==> src/rtl/pipe_pkg.sv <==
// rtl/pipe_pkg.sv - shared encodings and state type for the pipeline hazard/flush scheduler
package pipe_pkg;
  localparam logic [1:0]  PC_SEQ       = 2'b00;
  localparam logic [1:0]  PC_HANDLER   = 2'b01;
  localparam logic [1:0]  PC_EPC       = 2'b10;
  localparam logic [31:0] HANDLER_ADDR = 32'h0000_4180;

  typedef enum logic {
    RUN  = 1'b0,
    HOLD = 1'b1
  } state_t;
endpackage

==> src/rtl/md_counter.sv <==
// rtl/md_counter.sv - MDU occupancy counter: loads the op latency on issue, counts down to zero
module md_counter
  import pipe_pkg::*;
#(
  parameter int MULT_LAT = 5,
  parameter int DIV_LAT  = 10
) (
  input  logic clk,
  input  logic rst,
  input  logic load,
  input  logic is_div,
  output logic busy
);
  logic [4:0] cnt;

  // A fresh issue reloads even if a previous op is still counting.
  always_ff @(posedge clk) begin
    if (rst)
      cnt <= 5'd0;
    else if (load)
      cnt <= is_div ? 5'(DIV_LAT) : 5'(MULT_LAT);
    else if (cnt != 5'd0)
      cnt <= cnt - 5'd1;
  end

  assign busy = (cnt != 5'd0);
endmodule

==> src/rtl/pipe_ctrl.sv <==
// rtl/pipe_ctrl.sv - stall/flush scheduler for the five-stage core; PIPE_CTRL_PERF_EN adds event counters
module pipe_ctrl
  import pipe_pkg::*;
#(
  parameter int MULT_LAT = 5,
  parameter int DIV_LAT  = 10
) (
  input  logic        clk,
  input  logic        rst,
  input  logic        mem_wait,
  input  logic        load_use_D,
  input  logic        md_start_E,
  input  logic        md_is_div_E,
  input  logic        md_use_D,
  input  logic        IntReq_M,
  input  logic        eret_M,
  output logic        keep_FD,
  output logic        keep_DE,
  output logic        keep_EM,
  output logic        keep_MW,
  output logic        clr_FD,
  output logic        clr_DE,
  output logic        clr_EM,
  output logic        clr_MW,
  output logic        pc_en,
  output logic [1:0]  pc_sel,
  output logic        md_busy
`ifdef PIPE_CTRL_PERF_EN
  ,
  output logic [31:0] stall_cnt,
  output logic [31:0] flush_cnt,
  output logic [31:0] freeze_cnt
`endif
);
  state_t state, state_nxt;
  logic   int_pend, eret_pend, int_pend_nxt, eret_pend_nxt;
  logic   freeze, redirect, stall, busy_raw;

  md_counter #(.MULT_LAT(MULT_LAT), .DIV_LAT(DIV_LAT)) u_md_counter (
    .clk    (clk),
    .rst    (rst),
    .load   (md_start_E & ~mem_wait),
    .is_div (md_is_div_E),
    .busy   (busy_raw)
  );

  assign md_busy = busy_raw & ~rst;

  always_ff @(posedge clk) begin
    if (rst) begin
      state     <= RUN;
      int_pend  <= 1'b0;
      eret_pend <= 1'b0;
    end else begin
      state     <= state_nxt;
      int_pend  <= int_pend_nxt;
      eret_pend <= eret_pend_nxt;
    end
  end

  always_comb begin
    state_nxt     = RUN;
    int_pend_nxt  = 1'b0;
    eret_pend_nxt = 1'b0;
    freeze        = 1'b0;
    redirect      = 1'b0;
    stall         = 1'b0;
    keep_FD = 1'b0; keep_DE = 1'b0; keep_EM = 1'b0; keep_MW = 1'b0;
    clr_FD  = 1'b0; clr_DE  = 1'b0; clr_EM  = 1'b0; clr_MW  = 1'b0;
    pc_en   = 1'b1;
    pc_sel  = PC_SEQ;
    if (rst) begin
      state_nxt = RUN;
    end else if (mem_wait) begin
      freeze        = 1'b1;
      state_nxt     = HOLD;
      int_pend_nxt  = int_pend | IntReq_M;
      eret_pend_nxt = eret_pend | eret_M;
      keep_FD = 1'b1; keep_DE = 1'b1; keep_EM = 1'b1; keep_MW = 1'b1;
      pc_en   = 1'b0;
    end else if (IntReq_M | int_pend | eret_M | eret_pend) begin
      // MEM/WR is left alone so the faulting instruction still records EPC.
      redirect = 1'b1;
      clr_FD = 1'b1; clr_DE = 1'b1; clr_EM = 1'b1;
      pc_sel = (IntReq_M | int_pend) ? PC_HANDLER : PC_EPC;
    end else if ((md_use_D & (busy_raw | md_start_E)) | load_use_D) begin
      stall   = 1'b1;
      keep_FD = 1'b1;
      clr_DE  = 1'b1;
      pc_en   = 1'b0;
    end
  end

`ifdef PIPE_CTRL_PERF_EN
  always_ff @(posedge clk) begin
    if (rst) begin
      stall_cnt  <= 32'd0;
      flush_cnt  <= 32'd0;
      freeze_cnt <= 32'd0;
    end else begin
      if (stall)    stall_cnt  <= stall_cnt + 32'd1;
      if (redirect) flush_cnt  <= flush_cnt + 32'd1;
      if (freeze)   freeze_cnt <= freeze_cnt + 32'd1;
    end
  end
`endif

  // Pending redirects can only exist right after a freeze cycle.
  a_pend_only_in_hold: assert property (@(posedge clk) disable iff (rst)
    (state == RUN) |-> !(int_pend || eret_pend));
  a_keep_clr_excl: assert property (@(posedge clk) disable iff (rst)
    !((keep_FD && clr_FD) || (keep_DE && clr_DE) || (keep_EM && clr_EM) || (keep_MW && clr_MW)));
endmodule

==> config.mk <==
export PLATFORM = asap7
export DESIGN_NAME = pipe_ctrl
export DESIGN_NICKNAME = d
export VERILOG_FILES = /design/src/rtl/pipe_pkg.sv /design/src/rtl/md_counter.sv /design/src/rtl/pipe_ctrl.sv
export SDC_FILE = /design/constraint.sdc
export NUM_CORES = 1
export LEC_CHECK = 0
export BUFFER_PORTS_ARGS = -buffer_cell BUFx2_ASAP7_75t_R
export CAP_MARGIN = 15
export CELL_PAD_IN_SITES_DETAIL_PLACEMENT = 1
export CELL_PAD_IN_SITES_GLOBAL_PLACEMENT = 2
export CORE_UTILIZATION = 29
export CORNER = BC
export CTS_CLUSTER_DIAMETER = 15
export DETAILED_ROUTE_END_ITERATION = 10
export PLACE_DENSITY_LB_ADDON = 0.1
export SLEW_MARGIN = 20
export SYNTH_ARGS = -nofsm -noshare
export SYNTH_HDL_FRONTEND = slang
export SYNTH_SLANG_ARGS = --single-unit
==> constraint.sdc <==
# times in ps, capacitances in fF
create_clock -name clk -period 290 [get_ports clk]
set_input_delay 58 -clock clk [delete_from_list [all_inputs] [get_ports clk]]
set_output_delay 58 -clock clk [all_outputs]
set_load 5 [all_outputs]
After elaboration in Yosys (flattened, before gate mapping)
Cells that the tools add are included.
- flip-flop bits (word level): 7
- bits of input ports: 9
- output and inout bits: 12
- $add $sub $neg: 1
- muxes and demuxes: 23
- bitwise operators: 11
- reductions and logical operators: 3
- operators with widths (cell ; count):
    $mux 1 ; 16
    $mux 5 ; 2
    $mux 2 ; 4
    $or 1x1->1 ; 6
    $reduce_bool 5->1 ; 1
    $sub 5x1->5 const B ; 1
    $mux 4 ; 1
    $and 1x1->1 ; 3
    $not 1->1 ; 2
    $reduce_bool 2->1 ; 1
    $reduce_or 2->1 ; 1

Logic depth before layout (Yosys ltp)
Gate-level depths: netlist of the first run.
- depth after elaboration: 8
- mapped depth: 5

Modules after synthesis
From an unflattened synthesis of the first run, not the netlist that was laid out.
- cells, all modules: 58
- area total of the unflattened synthesis: 7.188 µm²
- by module, submodules not included (module ; times used ; cells each ; area each (µm²) ; sequential area each (µm²)):
    md_counter ; 1 ; 29 ; 4.112 ; 1.458
    pipe_ctrl ; 1 ; 29 ; 3.076 ; 0.583

Worst setup path before layout of the first run
OpenSTA, ideal clock, no wires.
- kind: input port to output port
- start: input port rst
- end: output port pc_sel[1]
- arrival time: 148.2 ps
- required time: 232.0 ps
- setup slack: 83.8 ps
- stages on the path: 4
- path buffers: 1
- cells stage by stage: BUFx2 > NOR2x1 > AND2x2 > AND3x1
- cells in the longest elaborated chain, start to end: 1
- ends and longest elaborated chain (what ; line ; text):
    from (decl) ; pipe_ctrl.sv:9 ; input logic rst,
    $mux 2 ; pipe_ctrl.sv:72 ; if (rst) begin
    to (decl) ; pipe_ctrl.sv:26 ; output logic [1:0] pc_sel,
Every way passes these cells.

Final worst setup path of the first run
- start: register u_md_counter.cnt[0]
- end: output port keep_FD
- cells in the longest elaborated chain, start to end: 8
- ends and longest elaborated chain (what ; line ; text):
    from (decl) ; md_counter.sv:14 ; logic [4:0] cnt;
    from (signal assigned) ; md_counter.sv:21 ; cnt <= is_div ? 5'(DIV_LAT) : 5'(MULT_LAT);
    from (signal assigned) ; md_counter.sv:23 ; cnt <= cnt - 5'd1;
    $reduce_bool 5->1 ; md_counter.sv:26 ; assign busy = (cnt != 5'd0);
    $or 1x1->1 ; pipe_ctrl.sv:86 ; end else if ((md_use_D & (busy_raw | md_start_E)) | load_use_D) begin
    $and 1x1->1 ; pipe_ctrl.sv:86 ;
    $or 1x1->1 ; pipe_ctrl.sv:86 ;
    $mux 1 ; pipe_ctrl.sv:86 ;
    $mux 1 ; pipe_ctrl.sv:81 ; end else if (IntReq_M | int_pend | eret_M | eret_pend) begin
    $mux 1 ; pipe_ctrl.sv:74 ; end else if (mem_wait) begin
    $mux 1 ; pipe_ctrl.sv:72 ;
    to (decl) ; pipe_ctrl.sv:17 ; output logic keep_FD,
Every way passes these cells.

==> reports/summary.txt, run 1 <==
Syn Inst Count: 59
Internal: 0.0000965 W
Max Clock Freq: 4.12 GHz
RSZ-0062 raised after global routing: no
Initial Util: 30.7%
Final net count: 86
Global route total overflow: 0
Layout area overhead: 34.2%
Area occupied by multi-input gates: 3.83 um2
Mapped Area: 6.78 um2
GRT Total Usage: 4.07%
Logic gate share of total power: 29.5%
CP Data Arrival Time: 184 ps
DR vias/cell: 4.76
# diodes: 0
Status: finished, final reports clean
CTS H-tree lvls: 1
Clk network pwr share: 38.0%
WL/cell: 1.22 um
Peak supply drop: 3.98 mV
Fin crit share: 83.6%
Setup-failing EPs final: 0
Post-DP Area: 8.65 um2
Boundary Pins: 21
Startpoint Class: flop
GP Congestion: 0.464
Post-CTS Setup Inserts: 0
Worst-case clock buffer depth: 2
Number of global-route vias before repair: 575
Clk Latency, worst-skew pair: 28 ps
Hold-fix buffers, CTS: 0
Lkg Pwr: 5.42 nW
Clock sink count: 7
P per Cell Area: 15000 nW/um2
WS Path Type: reg2out
Pin slew with the least headroom to its limit: 47.9 ps
Count leader, synth: INVx1
Max-cap viol count: 0
Register area: 2.04 um2
Synth area leaders: DFFHQNx1, AOI21x1, NOR2x1
Drt first pass iters: 2
Ys async rst share: 0%
CP Capture Type: output port
Largest net degree at the start of global routing: 8
Tmin final: 242 ps
Die W: 6.84 um
DRT antenna net count: 0
Max Slew Vio Count: 0
Max-slew headroom: 85.0%
Die Span Y: 6.84 um
Switching power: 0.0000397 W
Yosys warns: 1
Share of layout cells above drive strength 1: 50.0%
Synth area leader: DFFHQNx1
Final hold violation count: 0
Avg Inst Size Synth: 0.115 um2
Core area: 22.1 um2
CTS tree: built
IO buf count: 19
Synth top area share: 30.1%
Top_reg_cell synth: DFFHQNx1
Sequential share of power: 32.5%
Final worst slack: 47.5 ps
Mapped Nets: 68
Total number of vias: 524
Filler cell count in the final layout: 162
CP required: 232 ps
Clock transition at path regs: 12 ps
CTS root buffer: BUFx2
Commonest cells in the netlist: INVx1, DFFHQNx1, BUFx2, NOR2x1
First-pass GRT wire length: 225 um
Switching Share: 29.1%
Crit path max fanout: 7
Setup TNS: 0 ps
Hold crit path type: in2reg
Die area: 46.7 um2
Total power: 0.000136 W
Drt drc: 0
Yosys cell types: 19
Sequential fraction of the synthesis area: 30.1%
Finished Cell Area: 9.10 um2
DRT iter0 DRCs: 20
Skew final: 1.64 ps
DP Wirelength: 114 um
Hold Slack: 43.9 ps
Resized cells post-CTS: 0
CTS buffer count: 3
Yosys reg bits: 7
Rows: 17
Total wire length: 134 um
Post-Place Worst Slack: 71.8 ps
[power groups by stage]
stage               clock network (W)  logic [W]  registers [W]
floorplan                           0  0.0000357      0.0000437
global placement                    0  0.0000408      0.0000454
detailed placement                  0  0.0000404      0.0000453
CTS                         0.0000522  0.0000406      0.0000443
global route                0.0000535  0.0000419      0.0000446
finish                      0.0000517  0.0000402      0.0000443
[critical path: stages, from the launching register on]
cell and delay, ps:
DFFHQNx1 55, AND5x2 36, NAND2x1 7, AO21x2 20, AO21x2 18, BUFx2 19
[cells by family after synthesis]
logic type | Yosys count | synth area share (%)
AO/OA/AOI/OAI | 10 | 15.9
other | 1 | 0.645
AND/OR/NAND/NOR | 26 | 38.3
flip-flops | 7 | 30.1
buffers and inverters | 14 | 12.7
XOR/XNOR | 1 | 2.37
[per-layer routing]
layer	wire (um)	vias up	GRT usage, %
M4	11	16	2.57
M2	58	257	8.53
M5	11	0	2.73
M1	-	225	-
M6	0	0	0
M3	52	26	6.57
M7	0	-	0
[cell type report]
type	count	area share, %
multi-input cells	37	42.1
flip-flops and latches	7	22.4
repair buffers	19	15.2
well taps	34	10.9
clock buffers	4	4.97
inverters	8	3.85
tie cells	1	0.481
[worst paths after layout]
kind,slack [ps],start,cells after the start,endpoint
hold reg to reg,47,eret_pend$_SDFF_PP0_,2,eret_pend$_SDFF_PP0_
hold / removal,44,rst,2,u_md_counter.cnt[1]$_SDFFE_PP0P_
setup reg to reg,146,u_md_counter.cnt[0]$_SDFFE_PP0P_,4,u_md_counter.cnt[3]$_SDFFE_PP0P_
setup / recovery,48,u_md_counter.cnt[0]$_SDFFE_PP0P_,5,keep_FD
[flip-flops by register name, summed over array words and instances (netlist names)]
register and cells:
int_pend 1, u_md_counter.cnt 5, eret_pend 1
[layout by cell type (no fill, tap or decap), types with 4 or more instances in the layout]
cell      Yosys  routed
AOI21x1       4       4
INVx1         8       8
DFFHQNx1      7       7
NOR2x1        5       5
OR3x1         4       4
BUFx2         5      22
AND3x1        4       4
[metrics by stage]
| stage | utilization, % | cells |
|---|---|---|
| floorplan | - | 59 |
| global placement | 39.2 | 106 |
| detailed placement | 39.2 | 106 |
| CTS | 41.2 | 110 |
| global route | 41.2 | 110 |
| finish | 41.2 | 110 |
(Power assumes the default switching activity.)
==> run 2, diff against run 1 <==
- ABC_AREA: default -> 1
- CORE_UTILIZATION: 29 -> 30
- clock period: 290 -> 230 ps (I/O delays scaled with it)
==> run 2 against run 1 <==
Net effect:
- final cell count grew 9.1%
- sequential cell count unchanged
- largest power group is now combinational cells
- worst setup slack worse by 36 ps
- sequential share of layout area down 3.0 points
- via count up 0.38%
- clock skew down 0.20 ps
- clock power down 24%
- final area rose by 15%
- combinational power grew to 3.5 times the previous value
- die area up 10%
- critical path depth increased by 2
==> reports/summary.txt, run 2 <==
CTS root buffer: BUFx2 (unchanged)
# diodes: 0 (unchanged)
CP required: 184 ps (was 232 ps)
Sequential fraction of the synthesis area: 25.3% (was 30.1%)
Ys async rst share: 0% (unchanged)
Core area: 24.9 um2 (was 22.1 um2)
Startpoint Class: flop (unchanged)
Hold crit path type: in2reg (unchanged)
CP Capture Type: output port (unchanged)
Peak supply drop: 7.97 mV (was 3.98 mV)
WS Path Type: reg2out (unchanged)
Boundary Pins: 21 (unchanged)
Syn Inst Count: 65 (was 59)
CTS buffer count: 3 (unchanged)
GP Congestion: 0.485 (was 0.464)
Largest net degree at the start of global routing: 8 (unchanged)
Synth area leaders: DFFHQNx1, NAND2x2, AOI21x1 (was DFFHQNx1, AOI21x1, NOR2x1)
Resized cells post-CTS: 0 (unchanged)
Setup TNS: 0 ps (unchanged)
Status: finished, final reports clean (unchanged)
Clock transition at path regs: 11 ps (was 12 ps)
Hold EP: u_md_counter.cnt[2]$_SDFFE_PP0P_ (was u_md_counter.cnt[1]$_SDFFE_PP0P_)
Share of layout cells above drive strength 1: 54.8% (was 50.0%)
Worst reg2reg path depth: 5 (was 4)
Synth top area share: 25.3% (was 30.1%)
Avg Inst Size Synth: 0.124 um2 (was 0.115 um2)
Switching Share: 42.8% (was 29.1%)
Clock sink count: 7 (unchanged)
Final net count: 94 (was 86)
Total wire length: 132 um (was 134 um)
Utilization after layout: 42.1% (was 41.2%)
Cell mode on critical path: NAND2x2 (was AO21x2)
Commonest cells in the netlist: INVx1, DFFHQNx1, AOI21x1 (was INVx1, DFFHQNx1, BUFx2, NOR2x1)
Internal: 0.000148 W (was 0.0000965 W)
First-pass GRT wire length: 234 um (was 225 um)
Max-cap viol count: 0 (unchanged)
P per Cell Area: 24600 nW/um2 (was 15000 nW/um2)
Drt first pass iters: 1 (was 2)
Mapped Area: 8.06 um2 (was 6.78 um2)
Regs by FF count: u_md_counter.cnt: 5 flops, eret_pend: 1 flops, int_pend: 1 flops (unchanged)
CTS tree: built (unchanged)
Final hold violation count: 0 (unchanged)
Die area: 51.6 um2 (was 46.7 um2)
Skew final: 1.44 ps (was 1.64 ps)
Slowest CP cell: DFFHQNx1 (unchanged)
Mapped Nets: 74 (was 68)
Clk network pwr share: 15.1% (was 38.0%)
Sequential share of power: 30.0% (was 32.5%)
IO buf count: 19 (unchanged)
Top reg by flops: u_md_counter.cnt (unchanged)
Number of flip-flops in the largest register: 5 (unchanged)
Die Span Y: 7.18 um (was 6.84 um)
Yosys warns: 1 (unchanged)
Rows: 18 (was 17)
Hold-fix buffers, CTS: 0 (unchanged)
Worst-case clock buffer depth: 2 (unchanged)
Synth area leader: DFFHQNx1 (unchanged)
Crit path max fanout: 4 (was 7)
Tmin final: 218 ps
Total power: 0.000258 W (was 0.000136 W)
Fin crit share: 94.9%
Cell family with most CP delay: simple AND/OR/NAND/NOR gates (was flip-flops)
Initial Util: 32.3% (was 30.7%)
DRT antenna net count: 0 (unchanged)
Pin slew with the least headroom to its limit: 52.7 ps (was 47.9 ps)
DRT iter0 DRCs: 0 (was 20)
CTS H-tree lvls: 1 (unchanged)
Crit path cell chain: NAND2x2 -> NOR2x2 -> NAND2x2 -> OAI21x1 -> NAND2x1 -> AOI21x1 -> BUFx2 (was AND5x2 -> NAND2x1 -> AO21x2 -> AO21x2 -> BUFx2)
Number of global-route vias before repair: 558 (was 575)
Yosys cell types: 24 (was 19)
CP Data Arrival Time: 172 ps (was 184 ps)
Logic gate share of total power: 54.9% (was 29.5%)
Hold_sp: rst (unchanged)
Setup-failing EPs final: 0 (unchanged)
Lkg Pwr: 6.20 nW (was 5.42 nW)
Drt drc: 0 (unchanged)
Filler cell count in the final layout: 169 (was 162)
Hold Crit Depth: 2 (unchanged)
Yosys reg bits: 7 (unchanged)
Clk Latency, worst-skew pair: 27 ps (was 28 ps)
Switching power: 0.000110 W (was 0.0000397 W)
GRT Total Usage: 3.69% (was 4.07%)
Max Slew Vio Count: 0 (unchanged)
DR vias/cell: 4.38 (was 4.76)
Most common cell after layout, fill and taps aside: BUFx2 (unchanged)
Max-slew headroom: 83.5% (was 85.0%)
WL/cell: 1.10 um (was 1.22 um)
R2R setup slack: 97 ps (was 146 ps)
Total number of vias: 526 (was 524)
Die W: 7.18 um (was 6.84 um)
Max Clock Freq: 4.58 GHz
Global route total overflow: 0 (unchanged)
Top_reg_cell synth: DFFHQNx1 (unchanged)
Buffers & Inverters on Critical Path: 1 (unchanged)
FF-to-FF Start: u_md_counter.cnt[0]$_SDFFE_PP0P_ (unchanged)
Post-CTS Setup Inserts: 0 (unchanged)
Reg-to-reg critical path endpoint: u_md_counter.cnt[3]$_SDFFE_PP0P_ (unchanged)
Count leader, synth: INVx1 (unchanged)
Most frequent cells in the layout: BUFx2, INVx1, DFFHQNx1, AOI21x1 (was BUFx2, INVx1, DFFHQNx1, NOR2x1)
DP Wirelength: 124 um (was 114 um)
Layout area overhead: 30.2% (was 34.2%)
Slowest cell delay on critical path: 49 ps (was 55 ps)
RSZ-0062 raised after global routing: no (unchanged)
## run 2: changes by cell type in the layout (fill, tap and decap cells not counted), sizes merged, moves of 2 or more
cell and delta:
AOI21 +2, INV +3, NAND2 +7, NAND3 +2
NOR2 +3, OAI21 +2, OR3 -5, OR4 -2
## run 2: power by group through the flow
| stage | logic [W] | clock network (W) | registers, W |
|---|---|---|---|
| final | 0.000142 | 0.0000391 | 0.0000775 |
| after global routing | 0.000149 | 0.0000412 | 0.0000783 |
| after global placement | 0.000144 | 0 | 0.0000788 |
| after CTS | 0.000144 | 0.0000401 | 0.0000778 |
| after floorplan | 0.000127 | 0 | 0.0000779 |
| after detailed placement | 0.000143 | 0 | 0.0000792 |
## run 2: area by class of cell
| class | instances | area [um2] | share of cell area, % |
|---|---|---|---|
| Tie cell | 1 | 0.0437 | 0.417 |
| Multi-Input combinational cell | 42 | 5.13 | 48.9 |
| Clock buffer | 4 | 0.292 | 2.78 |
| Sequential cell | 7 | 2.04 | 19.4 |
| Tap cell | 36 | 1.05 | 10.0 |
| Timing Repair Buffer | 19 | 1.39 | 13.2 |
| Inverter | 11 | 0.554 | 5.28 |
## run 2: per-layer routing
layer  vias up  track usage [%]  wire length, um
M6           0                0                0
M3          24             6.18               53
M5           0             3.18               13
M1         233                -                -
M2         254             7.25               54
M4          15             1.80               10
M7           -                0                0
## run 2: stage by stage
step	worst slack [ps]	hold WS, ps	cells	instance area, um2
2_1_floorplan	58.4	36.6	65	8.06
3_3_place_gp	38.1	37.5	116	10.2
3_5_place_dp	38.5	38.1	116	10.2
4_1_cts	9.22	30.1	120	10.5
5_1_grt	2.56	30.1	120	10.5
6_report	11.7	30.3	120	10.5
## run 2: worst reg2reg max path, stage by stage, from the launching register on
cell	delay, ps
DFFHQNx1	49
AND2x2	27
NAND2x2	11
XOR2x1	18
AOI21x1	11
NOR2x2	8
## run 2: logic make-up (layout without fill, tap and decap cells)
| group | Yosys count | count (layout) | share of synthesized area, % |
|---|---|---|---|
| flops | 7 | 7 | 25.3 |
| buf+inv | 15 | 34 | 10.5 |
| xor+xnor | 2 | 2 | 4.16 |
| compound gates | 12 | 12 | 16.3 |
| other cells | 1 | 1 | 0.542 |
| simple gates | 28 | 28 | 43.2 |
## run 2: worst max-delay path by stage
stage                end  cells after the start                        startpoint
2_1_floorplan    keep_FD                      5  u_md_counter.cnt[2]$_SDFFE_PP0P_
3_3_place_gp       pc_en                      7                          IntReq_M
3_5_place_dp   pc_sel[1]                      6                               rst
4_1_cts           clr_DE                      6  u_md_counter.cnt[2]$_SDFFE_PP0P_
5_1_grt           clr_DE                      6  u_md_counter.cnt[2]$_SDFFE_PP0P_
6_report           pc_en                      7  u_md_counter.cnt[0]$_SDFFE_PP0P_
==> run 3, diff against run 2 <==
- RECOVER_POWER: default -> 100
==> run 3 against run 2 <==
Net effect:
- sequential cell count unchanged
- worst setup slack got worse by 3.7 ps
- power decreased by 2.0%
- clock power about the same
- sequential share of layout area increased by 0.67 points
- via count unchanged
- sequential power about the same
- first-iteration DRC count increased by 1
- utilization decreased by 1.4 points
- critical path type unchanged
- highest routed layer unchanged
==> reports/summary.txt, run 3 (same netlist as run 2, synthesis figures left out) <==
Status: finished, final reports clean (unchanged)
Tmin final: 222 ps (was 218 ps)
Final hold violation count: 0 (unchanged)
Resized cells post-CTS: 0 (unchanged)
Hold-fix buffers, CTS: 0 (unchanged)
IO buf count: 19 (unchanged)
Most common cell after layout, fill and taps aside: BUFx2 (unchanged)
P per Cell Area: 25000 nW/um2 (was 24600 nW/um2)
Slowest CP cell: DFFHQNx1 (unchanged)
Pin slew with the least headroom to its limit: 43.5 ps (was 52.7 ps)
Top reg by flops: u_md_counter.cnt (unchanged)
Max Slew Vio Count: 0 (unchanged)
Total number of vias: 526 (unchanged)
Initial Util: 32.3% (unchanged)
Drt first pass iters: 2 (was 1)
Final net count: 94 (unchanged)
Max Clock Freq: 4.51 GHz (was 4.58 GHz)
Switching Share: 42.4% (was 42.8%)
Number of flip-flops in the largest register: 5 (unchanged)
Number of global-route vias before repair: 558 (unchanged)
Finished Cell Area: 10.1 um2 (was 10.5 um2)
Regs by FF count: u_md_counter.cnt: 5 flops, eret_pend: 1 flops, int_pend: 1 flops (unchanged)
Most frequent cells in the layout: BUFx2, INVx1, DFFHQNx1, AOI21x1 (unchanged)
DRT antenna net count: 0 (unchanged)
DP Wirelength: 124 um (unchanged)
WS Path Type: reg2out (unchanged)
DRT iter0 DRCs: 1 (was 0)
CP Capture Type: output port (unchanged)
GRT Total Usage: 3.69% (unchanged)
Post-CTS Setup Inserts: 0 (unchanged)
Clk network pwr share: 15.6% (was 15.1%)
Post-DP Area: 10.2 um2 (unchanged)
Sequential share of power: 30.6% (was 30.0%)
Clock sink count: 7 (unchanged)
Peak supply drop: 7.59 mV (was 7.97 mV)
CTS root buffer: BUFx2 (unchanged)
Setup-failing EPs final: 0 (unchanged)
# diodes: 0 (unchanged)
CTS buffer count: 3 (unchanged)
Global route total overflow: 0 (unchanged)
CTS H-tree lvls: 1 (unchanged)
Rows: 18 (unchanged)
Clock transition at path regs: 10 ps (was 11 ps)
Fin crit share: 96.5% (was 94.9%)
R2R setup slack: 94 ps (was 97 ps)
Drt drc: 0 (unchanged)
Startpoint Class: flop (unchanged)
Placed Cells incl. Taps: 116 (unchanged)
Final non-filler cell total: 120 (unchanged)
RSZ-0062 raised after global routing: no (unchanged)
First-pass GRT wire length: 234 um (unchanged)
CP Data Arrival Time: 176 ps (was 172 ps)
Clk Latency, worst-skew pair: 27 ps (about the same)
Internal: 0.000146 W (was 0.000148 W)
Setup TNS: 0 ps (unchanged)
Worst-case clock buffer depth: 2 (unchanged)
Filler cell count in the final layout: 171 (was 169)
Skew final: 1.38 ps (was 1.44 ps)
Slowest cell delay on critical path: 38 ps (was 49 ps)
Die area: 51.6 um2 (unchanged)
Total wire length: 134 um (was 132 um)
DR vias/cell: 4.38 (unchanged)
Die W: 7.18 um (unchanged)
GP Congestion: 0.485 (unchanged)
Die Span Y: 7.18 um (unchanged)
Switching power: 0.000107 W (was 0.000110 W)
Max-cap viol count: 0 (unchanged)
Logic gate share of total power: 53.9% (was 54.9%)
Lkg Pwr: 5.87 nW (was 6.20 nW)
Core area: 24.9 um2 (unchanged)
Boundary Pins: 21 (unchanged)
Max-slew headroom: 86.4% (was 83.5%)
Hold crit path type: in2reg (unchanged)
Largest net degree at the start of global routing: 8 (unchanged)
CTS tree: built (unchanged)
Crit path max fanout: 4 (unchanged)
Crit path cell chain: INVx2 -> NOR2x1 -> AND3x1 -> NAND2x1 -> INVx1 -> AOI21x1 -> BUFx2 (was NAND2x2 -> NOR2x2 -> NAND2x2 -> OAI21x1 -> NAND2x1 -> AOI21x1 -> BUFx2)
Layout area overhead: 25.9% (was 30.2%)
Share of layout cells above drive strength 1: 50.0% (was 54.8%)
WL/cell: 1.12 um (was 1.10 um)
Hold Slack: 30.0 ps (was 30.3 ps)
CP required: 184 ps (about the same)
Utilization after layout: 40.7% (was 42.1%)
[run 3: changes by cell type in the layout (fill, tap and decap cells not counted)]
cell,change
AND3x1,+1
NOR2x2,-1
AND3x4,-1
INVx4,-1
INVx1,+1
NAND3x2,-1
NAND3x1,+1
NOR2x1,+1
[run 3: path summary, 6_finish.rpt]
kind                                    startpoint                               end  depth (start not counted)
setup reg to reg  u_md_counter.cnt[0]$_SDFFE_PP0P_  u_md_counter.cnt[3]$_SDFFE_PP0P_                          5
setup / recovery               int_pend$_SDFF_PP0_                             pc_en                          7
hold reg to reg               eret_pend$_SDFF_PP0_              eret_pend$_SDFF_PP0_                          1
hold / removal                                 rst  u_md_counter.cnt[2]$_SDFFE_PP0P_                          2
[run 3: power groups by stage]
| stage | Sequential [W] | Combinational (W) | Clock (W) |
|---|---|---|---|
| 2_1_floorplan | 0.0000779 | 0.000127 | 0 |
| 5_1_grt | 0.0000783 | 0.000143 | 0.0000412 |
| 3_3_place_gp | 0.0000788 | 0.000144 | 0 |
| 3_5_place_dp | 0.0000792 | 0.000143 | 0 |
| 6_report | 0.0000775 | 0.000136 | 0.0000394 |
| 4_1_cts | 0.0000778 | 0.000144 | 0.0000401 |
[run 3: layout make-up]
cell class | count | area [um2] | share of cell area [%]
Multi-Input combinational cell | 42 | 4.83 | 47.6
Inverter | 11 | 0.510 | 5.03
Clock buffer | 4 | 0.292 | 2.87
Tap cell | 36 | 1.05 | 10.3
Tie cell | 1 | 0.0437 | 0.431
Timing Repair Buffer | 19 | 1.39 | 13.6
Sequential cell | 7 | 2.04 | 20.1
[run 3: per-layer routing]
| layer | global-route usage, % | vias up | wire, um |
|---|---|---|---|
| M7 | 0 | - | 0 |
| M6 | 0 | 0 | 0 |
| M5 | 3.18 | 0 | 13 |
| M4 | 1.80 | 14 | 11 |
| M3 | 6.18 | 26 | 54 |
| M2 | 7.25 | 253 | 55 |
| M1 | - | 233 | - |
[run 3: worst max-delay path: cells and delay by family (launching register included)]
| kind | cells | cell delay, ps |
|---|---|---|
| compound gates | 1 | 8 |
| simple gates | 3 | 64 |
| buf+inv | 3 | 37 |
| flops | 1 | 38 |
[run 3: per-stage QoR]
step / setup slack [ps] / total power, W
final: 8.05 / 0.000253
after global routing: 1.39 / 0.000263
after CTS: 9.22 / 0.000262
after detailed placement: 38.5 / 0.000223
after global placement: 38.1 / 0.000223
after floorplan: 58.4 / 0.000204
